`config.mk`:
```
export PLATFORM = ihp-sg13g2
export DESIGN_NAME = risk_site_scheduler
export DESIGN_NICKNAME = d
export VERILOG_FILES = /design/src/rtl/risk_site_scheduler.sv
export SDC_FILE = /design/constraint.sdc
export NUM_CORES = 1
export LEC_CHECK = 0
export BUFFER_PORTS_ARGS = -buffer_cell sg13g2_buf_2
export CORE_MARGIN = 20
export CORE_UTILIZATION = 45
export CTS_BUF_LIST = sg13g2_buf_16
export DETAILED_ROUTE_END_ITERATION = 10
export HOLD_SLACK_MARGIN = 0.1
export PLACE_DENSITY = 0.73
export SYNTH_ARGS = -nofsm -noshare
export SYNTH_HDL_FRONTEND = slang
export SYNTH_SLANG_ARGS = --single-unit
export TNS_END_PERCENT = 50
```
`constraint.sdc`:
```
create_clock -name clk -period 2.5 [get_ports clk]
set_clock_uncertainty 0.05 [all_clocks]
set_input_delay 0.25 -clock clk [delete_from_list [all_inputs] [get_ports clk]]
set_output_delay 0.25 -clock clk [all_outputs]
set_load 0.01 [all_outputs]
```
`src/rtl/risk_site_scheduler.sv`:
```
// Round-robin arbiter sharing one fuzzy risk engine among four sensor sites.
// It clamps the granted site's pair, launches the engine, captures the tagged result and keeps sticky alarms.
module risk_site_scheduler #(
    parameter int unsigned ENG_LAT = 2,
    parameter logic [7:0]  THRESH  = 8'd170
) (
    input  logic        clk,
    input  logic        rst_n,
    input  logic [3:0]  req,
    input  logic [31:0] rain_in,
    input  logic [31:0] soil_in,
    output logic [3:0]  ack,
    output logic [7:0]  eng_rain,
    output logic [7:0]  eng_soil,
    output logic        eng_ef,
    input  logic [7:0]  eng_risk,
    output logic [7:0]  risk_out,
    output logic [1:0]  risk_site,
    output logic        risk_valid,
    output logic [3:0]  alarm,
    input  logic [3:0]  alarm_clr,
    output logic        busy
);

    typedef enum logic [1:0] {IDLE, ISSUE, WAIT, CAPTURE} state_t;

    localparam logic [3:0] LAT_M2 = (ENG_LAT > 1) ? 4'(ENG_LAT - 2) : 4'd0;

    state_t      r_state;
    state_t      w_state_next;
    logic [1:0]  r_ptr;
    logic [1:0]  r_grant;
    logic [3:0]  r_cnt;
    logic [7:0]  r_eng_rain;
    logic [7:0]  r_eng_soil;
    logic [7:0]  r_risk_out;
    logic [1:0]  r_risk_site;
    logic        r_risk_valid;
    logic [3:0]  r_alarm;

    logic [7:0]  w_rain_clamp [4];
    logic [7:0]  w_soil_clamp [4];
    logic [1:0]  w_idx [4];
    logic [3:0]  w_rot;
    logic [1:0]  w_off;
    logic [1:0]  w_pick;
    logic        w_bypass;
    logic [7:0]  w_risk;
    logic [3:0]  w_set;

    // Per-site clamp, plus request vector rotated so bit 0 is the current pointer.
    for (genvar gi = 0; gi < 4; gi++) begin : g_site
        assign w_rain_clamp[gi] = (rain_in[8*gi +: 8] > 8'd100) ? 8'd100 : rain_in[8*gi +: 8];
        assign w_soil_clamp[gi] = (soil_in[8*gi +: 8] > 8'd100) ? 8'd100 : soil_in[8*gi +: 8];
        assign w_idx[gi]        = r_ptr + 2'(gi);
        assign w_rot[gi]        = req[w_idx[gi]];
    end

    always_comb begin
        w_off = 2'd0;
        if (w_rot[0])      w_off = 2'd0;
        else if (w_rot[1]) w_off = 2'd1;
        else if (w_rot[2]) w_off = 2'd2;
        else if (w_rot[3]) w_off = 2'd3;
    end

    assign w_pick   = r_ptr + w_off;
    // A zero input means the engine is skipped and the result is forced to zero.
    assign w_bypass = (r_eng_rain == 8'd0) || (r_eng_soil == 8'd0);
    assign w_risk   = w_bypass ? 8'd0 : eng_risk;
    assign w_set    = ((r_state == CAPTURE) && (w_risk >= THRESH)) ? (4'b0001 << r_grant) : 4'b0000;

    always_comb begin
        w_state_next = r_state;
        case (r_state)
            IDLE:    if (|req) w_state_next = ISSUE;
            ISSUE:   if (w_bypass || (ENG_LAT == 1)) w_state_next = CAPTURE;
                     else w_state_next = WAIT;
            WAIT:    if (r_cnt == LAT_M2) w_state_next = CAPTURE;
            CAPTURE: w_state_next = IDLE;
            default: w_state_next = IDLE;
        endcase
    end

    always_ff @(posedge clk) begin
        if (!rst_n) begin
            r_state      <= IDLE;
            r_ptr        <= 2'd0;
            r_grant      <= 2'd0;
            r_cnt        <= 4'd0;
            r_eng_rain   <= 8'd0;
            r_eng_soil   <= 8'd0;
            r_risk_out   <= 8'd0;
            r_risk_site  <= 2'd0;
            r_risk_valid <= 1'b0;
            r_alarm      <= 4'd0;
        end else begin
            r_state      <= w_state_next;
            r_risk_valid <= (r_state == CAPTURE);
            r_alarm      <= (r_alarm & ~alarm_clr) | w_set;
            case (r_state)
                IDLE: begin
                    if (|req) begin
                        r_grant    <= w_pick;
                        r_eng_rain <= w_rain_clamp[w_pick];
                        r_eng_soil <= w_soil_clamp[w_pick];
                    end
                end
                ISSUE:   r_cnt <= 4'd0;
                WAIT:    r_cnt <= r_cnt + 4'd1;
                CAPTURE: begin
                    r_risk_out  <= w_risk;
                    r_risk_site <= r_grant;
                    r_ptr       <= r_grant + 2'd1;
                end
                default: ;
            endcase
        end
    end

    assign ack        = (r_state == ISSUE) ? (4'b0001 << r_grant) : 4'b0000;
    assign eng_ef     = (r_state == ISSUE) && !w_bypass;
    assign eng_rain   = r_eng_rain;
    assign eng_soil   = r_eng_soil;
    assign risk_out   = r_risk_out;
    assign risk_site  = r_risk_site;
    assign risk_valid = r_risk_valid;
    assign alarm      = r_alarm;
    assign busy       = (r_state != IDLE);

endmodule

```
* Word-level counts from Yosys, hierarchy flattened
Cells that the tools add are included.
Widths: inputs -> output; s select.
** Cells by class
- Magnitude comparators :: 14
- Eq/ne operators :: 5
- Reduce and logical (&&, ||, !) cells :: 13
- Mux-type cells :: 34
- Div/mod/pow operators :: 0
- Shift operators :: 1
- Multipliers :: 0
- Add/subtract/negate cells :: 6
- Bitwise logic cells :: 4
** Operators by type and width (count)
- $mux 8 :: 13
- $gt 8x7->1 const B :: 8
- $bmux 8 s2 :: 2
- $logic_not 8->1 :: 2
- $lt 2x3->1 const B :: 4
- $mux 2 :: 6
- $bmux 1 s2 :: 4
- $ge 8x8->1 const B :: 1
- $mux 4 :: 2
- $pmux 2 s4 :: 1
- $pmux 4 s2 :: 1
- $mux 1 :: 5
- $add 2x1->2 const B :: 2
- $add 2x2->2 const B :: 2
- $add 4x1->4 const B :: 1
- $and 4x4->4 :: 1
- $eq 2x2->1 const B :: 2
- $logic_not 4->1 :: 1
- $ne 2x2->1 const B :: 2
- $not 4->4 :: 1
- $or 4x4->4 :: 1
- $reduce_and 2->1 :: 2
- $reduce_bool 2->1 :: 2
- $reduce_or 4->1 :: 1
- other kinds (9) :: 10
** Word-level totals
- RAM bits :: 0
- Register bits after elaboration :: 41
- Bits in latches :: 0
- Bits in read-only memories :: 0
- Memories :: 0
- Bits of input ports :: 82
- Logic and storage cells :: 87

* Depth between registers and ports, before layout
Gate-level depths: netlist of run 1.
- Depth after elaboration :: 12
- Depth in mapped cells :: 9

* Least setup slack after synthesis of run 1
OpenSTA, ideal clock, no wires.
- Kind :: in2reg
- Start :: in req[3]
- End :: reg r_eng_rain[4], in the netlist eng_rain[4]
- Required time :: 2.318 ns
- Arrival :: 1.074 ns
- Path buffers :: 1
- Path slack :: 1.244 ns
- Stages on the path :: 7
- Path through :: or2_1 o21ai_1 a21oi_1 nor2_2 buf_8 mux4_1 o21ai_1
** On the way
- Longest elaborated chain between the ends :: 11
** Ends and longest elaborated chain
- start: declaration :: line 9 : input logic [3:0] req,
- $bmux 1 s2 :: line 56 : assign w_rot[gi] = req[w_idx[gi]];
- $mux 1 (implied by the code) :: line 56
- $mux 2 :: line 64 : else if (w_rot[3]) w_off = 2'd3;
- $mux 2 :: line 63 : else if (w_rot[2]) w_off = 2'd2;
- $mux 2 :: line 62 : else if (w_rot[1]) w_off = 2'd1;
- $mux 2 :: line 61 : if (w_rot[0]) w_off = 2'd0;
- $add 2x2->2 :: line 67 : assign w_pick = r_ptr + w_off;
- $not 2->3 (implied by the code) :: line 105 : r_eng_rain <= w_rain_clamp[w_pick];
- $bmux 8 s2 :: line 105
- $mux 8 (implied by the code) (2 in series) :: line 105
- end signal: assignment :: line 105
- end: declaration :: line 34 : logic [7:0] r_eng_rain;
Several ways; a longest one is shown, not always the timed one. The select of a mux whose other input is x is not followed.
A chain may end at the register's enable or synchronous reset.

* Worst setup path after layout of run 1
- Start :: reg r_ptr[1]
- End :: reg r_eng_soil[4], in the netlist eng_soil[4]
** On the way
- Longest elaborated chain between the ends :: 12
** Ends and longest elaborated chain
- start: declaration :: line 31 : logic [1:0] r_ptr;
- start signal: assignment :: line 114 : r_ptr <= r_grant + 2'd1;
- $add 2x2->2 :: line 55 : assign w_idx[gi] = r_ptr + 2'(gi);
- $bmux 1 s2 :: line 56
- $mux 1 (implied by the code) :: line 56
- $mux 2 :: line 64
- $mux 2 :: line 63
- $mux 2 :: line 62
- $mux 2 :: line 61
- $add 2x2->2 * :: line 67
- $not 2->3 (implied by the code) * :: line 106 : r_eng_soil <= w_soil_clamp[w_pick];
- $bmux 8 s2 * :: line 106
- $mux 8 (implied by the code) * (2 in series) :: line 106
- end signal: assignment :: line 106
- end: declaration :: line 35 : logic [7:0] r_eng_soil;
Every way passes the cells marked *; elsewhere a longest branch is shown, timed or not. The select of a mux whose other input is x is not followed.

==> results of run 1 <==
## through the flow
step / std cells / setup WS, ps
floorplan: 400 / 1244
global route: 528 / 639.6
CTS: 528 / 770.1
detailed placement: 518 / 741.9
global placement: 518 / 791.5
finish: 528 / 763.4
## worst max path at each step
stage	slack [ps]	endpoint
3_3_place_gp	790	eng_rain[4]
6_report	760	eng_soil[4]
5_1_grt	640	eng_rain[4]
4_1_cts	770	eng_soil[4]
3_5_place_dp	740	eng_rain[4]
2_1_floorplan	1240	eng_rain[4]
## state kept, by name, summed over array words and instances (netlist names)
signal	cells
risk_out	8
eng_rain	7
eng_soil	7
alarm	4
r_cnt	4
r_grant	2
r_ptr	2
r_state	2
risk_site	2
risk_valid	1
## layout make-up
cell class / instances / area, µm²
sequential: 39 / 1911
tie: 41 / 297.6
inverter: 14 / 78.02
clock buffer: 9 / 408.2
multi-input combinational: 286 / 2878
clock inverter: 1 / 5.443
fill: 602 / 4037
timing repair buffer: 138 / 1212
## cells in the mapped netlist (all sizes together), types with 2 or more instances
| cell type | number |
|---|---|
| nor4 | 5 |
| nand3b | 9 |
| nor3 | 12 |
| inv | 14 |
| mux2 | 5 |
| dfrbpq | 39 |
| buf | 20 |
| a221oi | 3 |
| a21o | 7 |
| mux4 | 8 |
| or3 | 2 |
| nand2 | 51 |
| and4 | 2 |
| or2 | 6 |
| nor2 | 40 |
| o21ai | 35 |
| or4 | 2 |
| nand4 | 9 |
| a21oi | 36 |
| nand3 | 22 |
| a22oi | 6 |
| nand2b | 19 |
| nor2b | 5 |
## kinds of logic (layout without fill, tap and decap cells)
group | after synthesis | in the layout | share of synthesized area (%)
simple gates | 185 | 185 | 31.72
compound gates | 87 | 87 | 16.67
flops | 39 | 39 | 37.53
buf+inv | 34 | 162 | 5.667
mux | 13 | 13 | 7.841
other cells | 2 | 41 | 0.2851
xor+xnor | 1 | 1 | 0.2851
## routing by layer
metal | up-vias | wire (µm)
Metal4 | 2 | 373
Metal5 | - | 4
Metal2 | 1376 | 6339
Metal1 | 1607 | -
Metal3 | 76 | 6239
## worst register-to-register path, stage by stage (launching register included)
cell and delay, ps:
sg13g2_dfrbpq_1 230, sg13g2_buf_1 150, sg13g2_nand2b_1 110, sg13g2_o21ai_1 70
sg13g2_a221oi_1 160, sg13g2_buf_1 200, sg13g2_buf_1 190, sg13g2_buf_1 190
sg13g2_mux4_1 170, sg13g2_o21ai_1 80
## power by group through the flow
| stage | Sequential, µW | Combinational [µW] | Clock (µW) |
|---|---|---|---|
| 5_1_grt | 1050 | 698 | 760 |
| 3_5_place_dp | 1040 | 635 | 0 |
| 6_report | 1040 | 639 | 725 |
| 2_1_floorplan | 1040 | 418 | 0 |
| 3_3_place_gp | 1040 | 624 | 0 |
| 4_1_cts | 1040 | 639 | 733 |
==> metrics.cfg, run 1 <==
[outcome]
run_status = completed

[worst_setup_path]
timing.rr.end = eng_soil[4]
highest_net_fanout_along_the_worst_path = 7
critical_path.top_delay_family = buffers and inverters
r2r_slack_ps = 760
critPathMostFrequentCell = sg13g2_buf_1
worst_setup_path_start_kind = flip-flop
timing.reg2reg.worst_path_depth = 9
worst_setup_path_category = reg -> reg
worstPathRequired_ps = 2480
slowest_stage = sg13g2_dfrbpq_1
critPathArrivalTime_ps = 1710
cp-startpoint = r_ptr[1]
crit_path_end_kind = flip-flop
slowest_delay_ps = 230
crit-reg2reg-launch = r_ptr[1]
cp_num_buf_inv = 4
cp_num_cells = 9
sequence_of_cells_on_the_critical_path = buf_1 > nand2b_1 > o21ai_1 > a221oi_1 > buf_1 > buf_1 > buf_1 > mux4_1 > o21ai_1

[clock_tree]
cts_inserted_buffers = 9
clockRootBuffer = sg13g2_buf_16
postCtsHoldBufs = 0
postCtsResizedCells = 0
clkLatencyLatePin_ps = 160
cts_htree_levels = 3
tritoncts = done
cts.sinks = 39
cts.repair_timing.setup_buffer_count = 0
clk_pin_slew_ps = 20
cts.path.max_buffers = 2

[placement]
finalWeightedCongestion = 0.5897
numPortBuffers = 116
dp.final_hpwl_um = 10920
placed_area_um2 = 6376

[route]
drc_errors = 0
routedWlPerCell_um = 24.54
detailedRoute.firstPassIterationCount = 4
detail_route.iter0.violations = 176
avg_vias_per_cell = 5.797
routed_wirelength_um = 12960
detail-route-antenna-nets = 0
route.vias.total = 3061

[final_layout]
layout-area-overhead-vs-synth_pct = 33.36
most_frequent_cells_in_the_layout = sg13g2_buf_2 (116), sg13g2_nand2_1 (50), sg13g2_dfrbpq_1 (39), sg13g2_tiehi (39), sg13g2_nor2_1 (38)
postLayoutCoreUtil_pct = 62.71
design.final.nets = 611
stdcell_area_um2 = 6789
layout_commonest_cell = sg13g2_buf_2
antenna_cells = 0
post_route_cells_drive_above_1_share_pct = 25.57

[run]
cap_violations = 0

[global_routing]
maximum_number_of_pins_on_one_net_before_global_route_repair = 9
via_count_of_the_first_global_routing_pass = 3134
grt_first_pass_wirelength_um = 19710
grt_most_used_layer = Metal2
gr-usage-metal4_pct = 0.1940
grt_util_metal2_pct = 19.05
overflow = 0
globalRouteTotalUtil_pct = 8.130
antenna_found_initial = 0
grtUsagemetal3_pct = 13.88

[sta]
rsz0062_at_grt = no
fin_crit_ps = 1737
totalNegativeSetupSlack_ps = 0
fanout_violations = 0
slew_viol_final = 0
clock.fmax_mhz = 575.8
whs_ps = 185.8
tightestPinTransition_ps = 388.2
setup_viol_count_final = 0
fin_crit_sh_pct = 69.46
final-hold-violation-count = 0
slew_headroom_pct = 84.52

[floorplanning]
initial_core_util_pct = 47.03
number_of_tap_cells_added_at_floorplan = 0
fp.coreArea_um2 = 10830
io-pin-count = 119
die_outline_area_um2 = 21420
rows = 27
die-height_um = 146.4
width_of_the_chip_um = 146.4

[power_and_ir_drop]
power_switching_share_pct = 25.42
totalPowerFinal_uw = 2401
switching_power_uw = 610.3
seqPwrFrac_pct = 43.1
vdd_drop_max_mv = 3.439
share_clk_of_total_power_pct = 30.2
leakage_uw = 0.2875
power_density_of_the_placed_cells_nw_per_um2 = 353.6
gate_power_share_pct = 26.6
cell_internal_pwr_uw = 1790

[synthesis]
syn_area_per_cell_um2 = 14.10
synth_flop_cell = sg13g2_dfrbpq_1
yosysSeqAreaShare_pct = 37.53
synth_top_cells_by_area = sg13g2_dfrbpq_1 (38%), sg13g2_nand2_1 (7.1%), sg13g2_a21oi_1 (6.2%)
count_of_unique_library_cells_instantiated_by_yosys = 37
cell_area_after_synthesis_um2 = 5091
postSynthCellCount = 361
yosysTopAreaCell = sg13g2_dfrbpq_1
yosys_warnings = 1
yosysTopAreaCellShare_pct = 37.53
synth_seq_cells = 39

[hold_path]
timing.hold.worst.class = in -> reg
min_from = alarm_clr[0]
worst_hold_path.endpoint = alarm[0]
timing.hold.worst_path_depth = 2

(Power assumes the default switching activity.)
==> run 2, diff against run 1 <==
--- a/config.mk
+++ b/config.mk
@@ -11,7 +11,7 @@
 export CTS_BUF_LIST = sg13g2_buf_16
 export DETAILED_ROUTE_END_ITERATION = 10
 export HOLD_SLACK_MARGIN = 0.1
-export PLACE_DENSITY = 0.73
+export PLACE_DENSITY = 0.76
 export SYNTH_ARGS = -nofsm -noshare
 export SYNTH_HDL_FRONTEND = slang
 export SYNTH_SLANG_ARGS = --single-unit
==> constraint.sdc (replaced) <==
create_clock -name clk -period 1.5 [get_ports clk]
set_clock_uncertainty 0.05 [all_clocks]
set_input_delay 0.15 -clock clk [delete_from_list [all_inputs] [get_ports clk]]
set_output_delay 0.15 -clock clk [all_outputs]
set_load 0.01 [all_outputs]
==> run 2 against run 1 <==
Clock power is 67% higher. Register-to-register slack got worse by 640 ps. Non-clock buffer count increased by 7. Critical endpoint is now eng_rain[1]. Largest cell class unchanged. Largest power group unchanged.
==> metrics.cfg, run 2 (synthesis results as in run 1) <==
[floorplanning]
width_of_the_chip_um = 146.4
die-height_um = 146.4
die_outline_area_um2 = 21420
fp.coreArea_um2 = 10830
number_of_tap_cells_added_at_floorplan = 0
rows = 27
initial_core_util_pct = 47.03
io-pin-count = 119

[placement]
numPortBuffers = 116
dp.final_hpwl_um = 11110
dp_worst_setup_slack_ps = 55.07
post-place-cells = 524
finalWeightedCongestion = 0.5889

[worst_setup_path]
critPathArrivalTime_ps = 1370
crit_path_end_kind = flip-flop
highest_net_fanout_along_the_worst_path = 8
worstPathRequired_ps = 1490
worst_setup_path_category = reg -> reg
worst_setup_path_start_kind = flip-flop

[clock_tree]
cts.path.max_buffers = 2
cts_htree_levels = 3
cts.repair_timing.setup_buffer_count = 0
cts.sinks = 39
clkLatencyLatePin_ps = 160
clk_pin_slew_ps = 20
tritoncts = done
clockRootBuffer = sg13g2_buf_16
cts_inserted_buffers = 9

[sta]
setup_slack_ps = 119.4
rsz0062_at_grt = no
slew_headroom_pct = 88.37
setup_viol_count_final = 0
fin_crit_ps = 1381
fin_crit_sh_pct = 92.04
totalNegativeSetupSlack_ps = 0
fanout_violations = 0
clock.fmax_mhz = 724.3
whs_ps = 128.9
tightestPinTransition_ps = 291.6
slew_viol_final = 0
final-hold-violation-count = 0

[final_layout]
postLayoutCoreUtil_pct = 63.60
final_cells = 535
largest_register_ffs = 8
nFillCells = 582
most_frequent_cells_in_the_layout = sg13g2_buf_2 (117), sg13g2_nand2_1 (50), sg13g2_tiehi (39)
post_route_cells_drive_above_1_share_pct = 25.98
design.final.nets = 618
layout-area-overhead-vs-synth_pct = 35.25
layout_commonest_cell = sg13g2_buf_2
antenna_cells = 0

[route]
detail-route-antenna-nets = 0
detailedRoute.firstPassIterationCount = 4
routed_wirelength_um = 13140
detail_route.iter0.violations = 173
drc_errors = 0
routedWlPerCell_um = 24.56
avg_vias_per_cell = 5.714
route.vias.total = 3057

[global_routing]
overflow = 0
via_count_of_the_first_global_routing_pass = 3203
maximum_number_of_pins_on_one_net_before_global_route_repair = 9
globalRouteTotalUtil_pct = 8.335
grt_first_pass_wirelength_um = 19990
antenna_found_initial = 0

[power_and_ir_drop]
vdd_drop_max_mv = 3.947
leakage_uw = 0.2851
power_density_of_the_placed_cells_nw_per_um2 = 585.0

[hold_path]
timing.hold.worst.class = in -> reg

[run]
cap_violations = 0

[outcome]
run_status = completed

[run 2: changes by cell type in the layout (fill, tap and decap cells not counted), sizes merged]
cell,change
buf,+6
dlygate4sd3,+1
[run 2: cell type report]
type                            count  area [µm²]  share of cell area (%)
Multi-Input combinational cell    286        2878                   41.79
Sequential cell                    39        1912                   27.77
Timing Repair Buffer              145        1306                   18.97
Clock buffer                        9       408.2                   5.929
Tie cell                           41       297.6                   4.321
Inverter                           14       78.02                   1.133
Clock inverter                      1       5.443                 0.07905
[run 2: final timing paths]
check,end,cells past startpoint,startpoint,slack [ps]
max,eng_rain[1],8,r_ptr[1],120
min reg2reg,risk_out[4],2,risk_out[4],240
min,risk_out[0],3,eng_risk[0],130
max reg2reg,eng_rain[1],8,r_ptr[1],120
[run 2: where the power goes]
group	total, µW	internal, µW	switching [µW]
registers	1730	1630	95.7
clock network	1210	872	337
logic	1090	504	586
total	4030	3010	1020
[run 2: through the flow]
| stage | total power, µW | area, µm² |
|---|---|---|
| final | 4028 | 6886 |
| after global routing | 4210 | 6886 |
| after CTS | 4042 | 6882 |
| after detailed placement | 2822 | 6452 |
| after global placement | 2799 | 6452 |
| after floorplan | 2428 | 5374 |
[run 2: worst max-delay path, cell delays in order (launching register included)]
cell and delay, ps:
sg13g2_dfrbpq_2 220, sg13g2_nand2b_1 100, sg13g2_o21ai_1 60, sg13g2_a221oi_1 220
sg13g2_buf_8 140, sg13g2_buf_1 120, sg13g2_nand3b_1 100, sg13g2_nand4_1 120
sg13g2_and4_1 130
[run 2: layer usage]
layer	part of all wire [%]	global-route usage [%]	wire length (µm)	vias to the layer above
Metal1	-	-	-	1620
Metal2	50	19.42	6534	1391
Metal3	49	14.26	6408	46
Metal4	1.5	0.2802	198	0
Metal5	0	0	0	-
[run 2: timing repair]
item,4_1_cts,5_1_grt
hold buffers,1,0
endpoints found under the hold margin,1,0
resized for setup,0,2
setup endpoints to repair,0,3
==> run 3, diff against run 2 <==
--- a/config.mk
+++ b/config.mk
@@ -7,11 +7,10 @@
 export LEC_CHECK = 0
 export BUFFER_PORTS_ARGS = -buffer_cell sg13g2_buf_2
 export CORE_MARGIN = 20
-export CORE_UTILIZATION = 45
+export CORE_UTILIZATION = 30
 export CTS_BUF_LIST = sg13g2_buf_16
 export DETAILED_ROUTE_END_ITERATION = 10
 export HOLD_SLACK_MARGIN = 0.1
-export PLACE_DENSITY = 0.76
 export SYNTH_ARGS = -nofsm -noshare
 export SYNTH_HDL_FRONTEND = slang
 export SYNTH_SLANG_ARGS = --single-unit
==> run 3 against run 2 <==
Clock power barely moved. Sequential share of layout area barely moved. Largest power group unchanged. Non-clock buffer count is the same. Critical path depth stayed put. Highest routed layer unchanged. Setup slack got worse by 1.6 ps. Die area grew 35%. Flip-flop and latch count did not move. Design area unchanged. Hold slack got worse by 4.1 ps. First-iteration DRC count is 2.3% lower. Final cell count is the same.
==> metrics.cfg, run 3 (synthesis results as in run 1) <==
[route]
drc_errors = 0
route.vias.total = 3071
detailedRoute.firstPassIterationCount = 4
detail-route-antenna-nets = 0
avg_vias_per_cell = 5.740
routedWlPerCell_um = 26.16
detail_route.iter0.violations = 169
routed_wirelength_um = 14000

[final_layout]
largest_register_ffs = 8
stdcell_area_um2 = 6886
post_route_cells_drive_above_1_share_pct = 25.98
final_cells = 535
layout_commonest_cell = sg13g2_buf_2
layout-area-overhead-vs-synth_pct = 35.25
most_frequent_cells_in_the_layout = sg13g2_buf_2 (118), sg13g2_nand2_1 (50), sg13g2_dfrbpq_1 (39), sg13g2_tiehi (39), sg13g2_nor2_1 (38)
design.final.nets = 618
antenna_cells = 0

[sta]
setup_viol_count_final = 0
final-hold-violation-count = 0
slew_headroom_pct = 88.53
rsz0062_at_grt = no
slew_viol_final = 0
fin_crit_sh_pct = 92.15
fin_crit_ps = 1382
fanout_violations = 0
totalNegativeSetupSlack_ps = 0
clock.fmax_mhz = 723.5
whs_ps = 124.8
tightestPinTransition_ps = 287.6

[power_and_ir_drop]
totalPowerFinal_uw = 4058
vdd_drop_max_mv = 11.64
leakage_uw = 0.6175
power_density_of_the_placed_cells_nw_per_um2 = 589.4

[clock_tree]
cts.repair_timing.setup_buffer_count = 0
cts.path.max_buffers = 2
cts_htree_levels = 3
clockRootBuffer = sg13g2_buf_16
cts.sinks = 39
tritoncts = done
postCtsResizedCells = 0
postCtsHoldBufs = 1
clk_pin_slew_ps = 20
clkLatencyLatePin_ps = 160
cts_inserted_buffers = 9

[placement]
finalWeightedCongestion = 0.6037
numPortBuffers = 116
placed_area_um2 = 6456
dp.final_hpwl_um = 11910
post-place-cells = 524

[worst_setup_path]
worst_setup_path_category = reg -> reg
slowest_delay_ps = 250
slowest_stage = sg13g2_dfrbpq_1
cp-startpoint = r_ptr[1]
crit-reg2reg-launch = r_ptr[1]
crit_path_end_kind = flip-flop
highest_net_fanout_along_the_worst_path = 8
worstPathRequired_ps = 1490
worst_setup_path_start_kind = flip-flop
critPathArrivalTime_ps = 1370
sequence_of_cells_on_the_critical_path = nand2b_1 > o21ai_1 > a221oi_1 > buf_8 > buf_2 > nand3_1 > nand4_1 > and4_1

[floorplanning]
die_outline_area_um2 = 28990
initial_core_util_pct = 31.38
width_of_the_chip_um = 170.3
rows = 33
fp.coreArea_um2 = 16230
io-pin-count = 119
number_of_tap_cells_added_at_floorplan = 0
die-height_um = 170.3

[global_routing]
maximum_number_of_pins_on_one_net_before_global_route_repair = 9
grt_first_pass_wirelength_um = 21300
antenna_found_initial = 0
via_count_of_the_first_global_routing_pass = 3260
globalRouteTotalUtil_pct = 6.592
overflow = 0

[outcome]
run_status = completed

[run]
cap_violations = 0

[hold_path]
min_from = eng_risk[4]
timing.hold.worst.class = in -> reg

run 3: worst max-delay path: cells and delay by family (launching register included):
family                 cells  cell delay (ps)
AO/OA/AOI/OAI              2              250
AND/OR/NAND/NOR            4              450
flip-flops                 1              250
buffers and inverters      2              250
run 3: worst paths after layout:
| kind | end | depth (start not counted) | slack (ps) |
|---|---|---|---|
| max | eng_rain[1] | 8 | 120 |
| min | risk_out[4] | 3 | 120 |
| max reg2reg | eng_rain[1] | 8 | 120 |
| min reg2reg | risk_out[4] | 2 | 240 |
run 3: per-stage QoR:
step,setup WS [ps],util (%)
after CTS,122.3,42.44
after floorplan,317.2,-
final,117.8,42.44
after detailed placement,108.1,39.79
after global routing,22.10,42.44
after global placement,156.9,39.79
run 3: layout make-up:
cell class / count / area [µm²]
fillers: 1036 / 9341
multi-input cells: 286 / 2878
flip-flops and latches: 39 / 1911
repair buffers: 145 / 1308
clock buffers: 9 / 408.2
tie cells: 41 / 297.6
inverters: 14 / 78.02
clock inverters: 1 / 5.443
run 3: power by group:
group          internal (µW)  switching (µW)  total (µW)
Clock                    872             349        1220
Combinational            509             604        1110
Sequential              1630            90.2        1720
Total                   3010            1040        4060
run 3: layer usage:
metal	wire (µm)	global-route usage [%]	part of all wire [%]	up-vias
Metal5	0	0	0	-
Metal4	332	0	2.4	0
Metal3	6949	11.30	50	58
Metal1	-	-	-	1618
Metal2	6715	15.52	48	1395
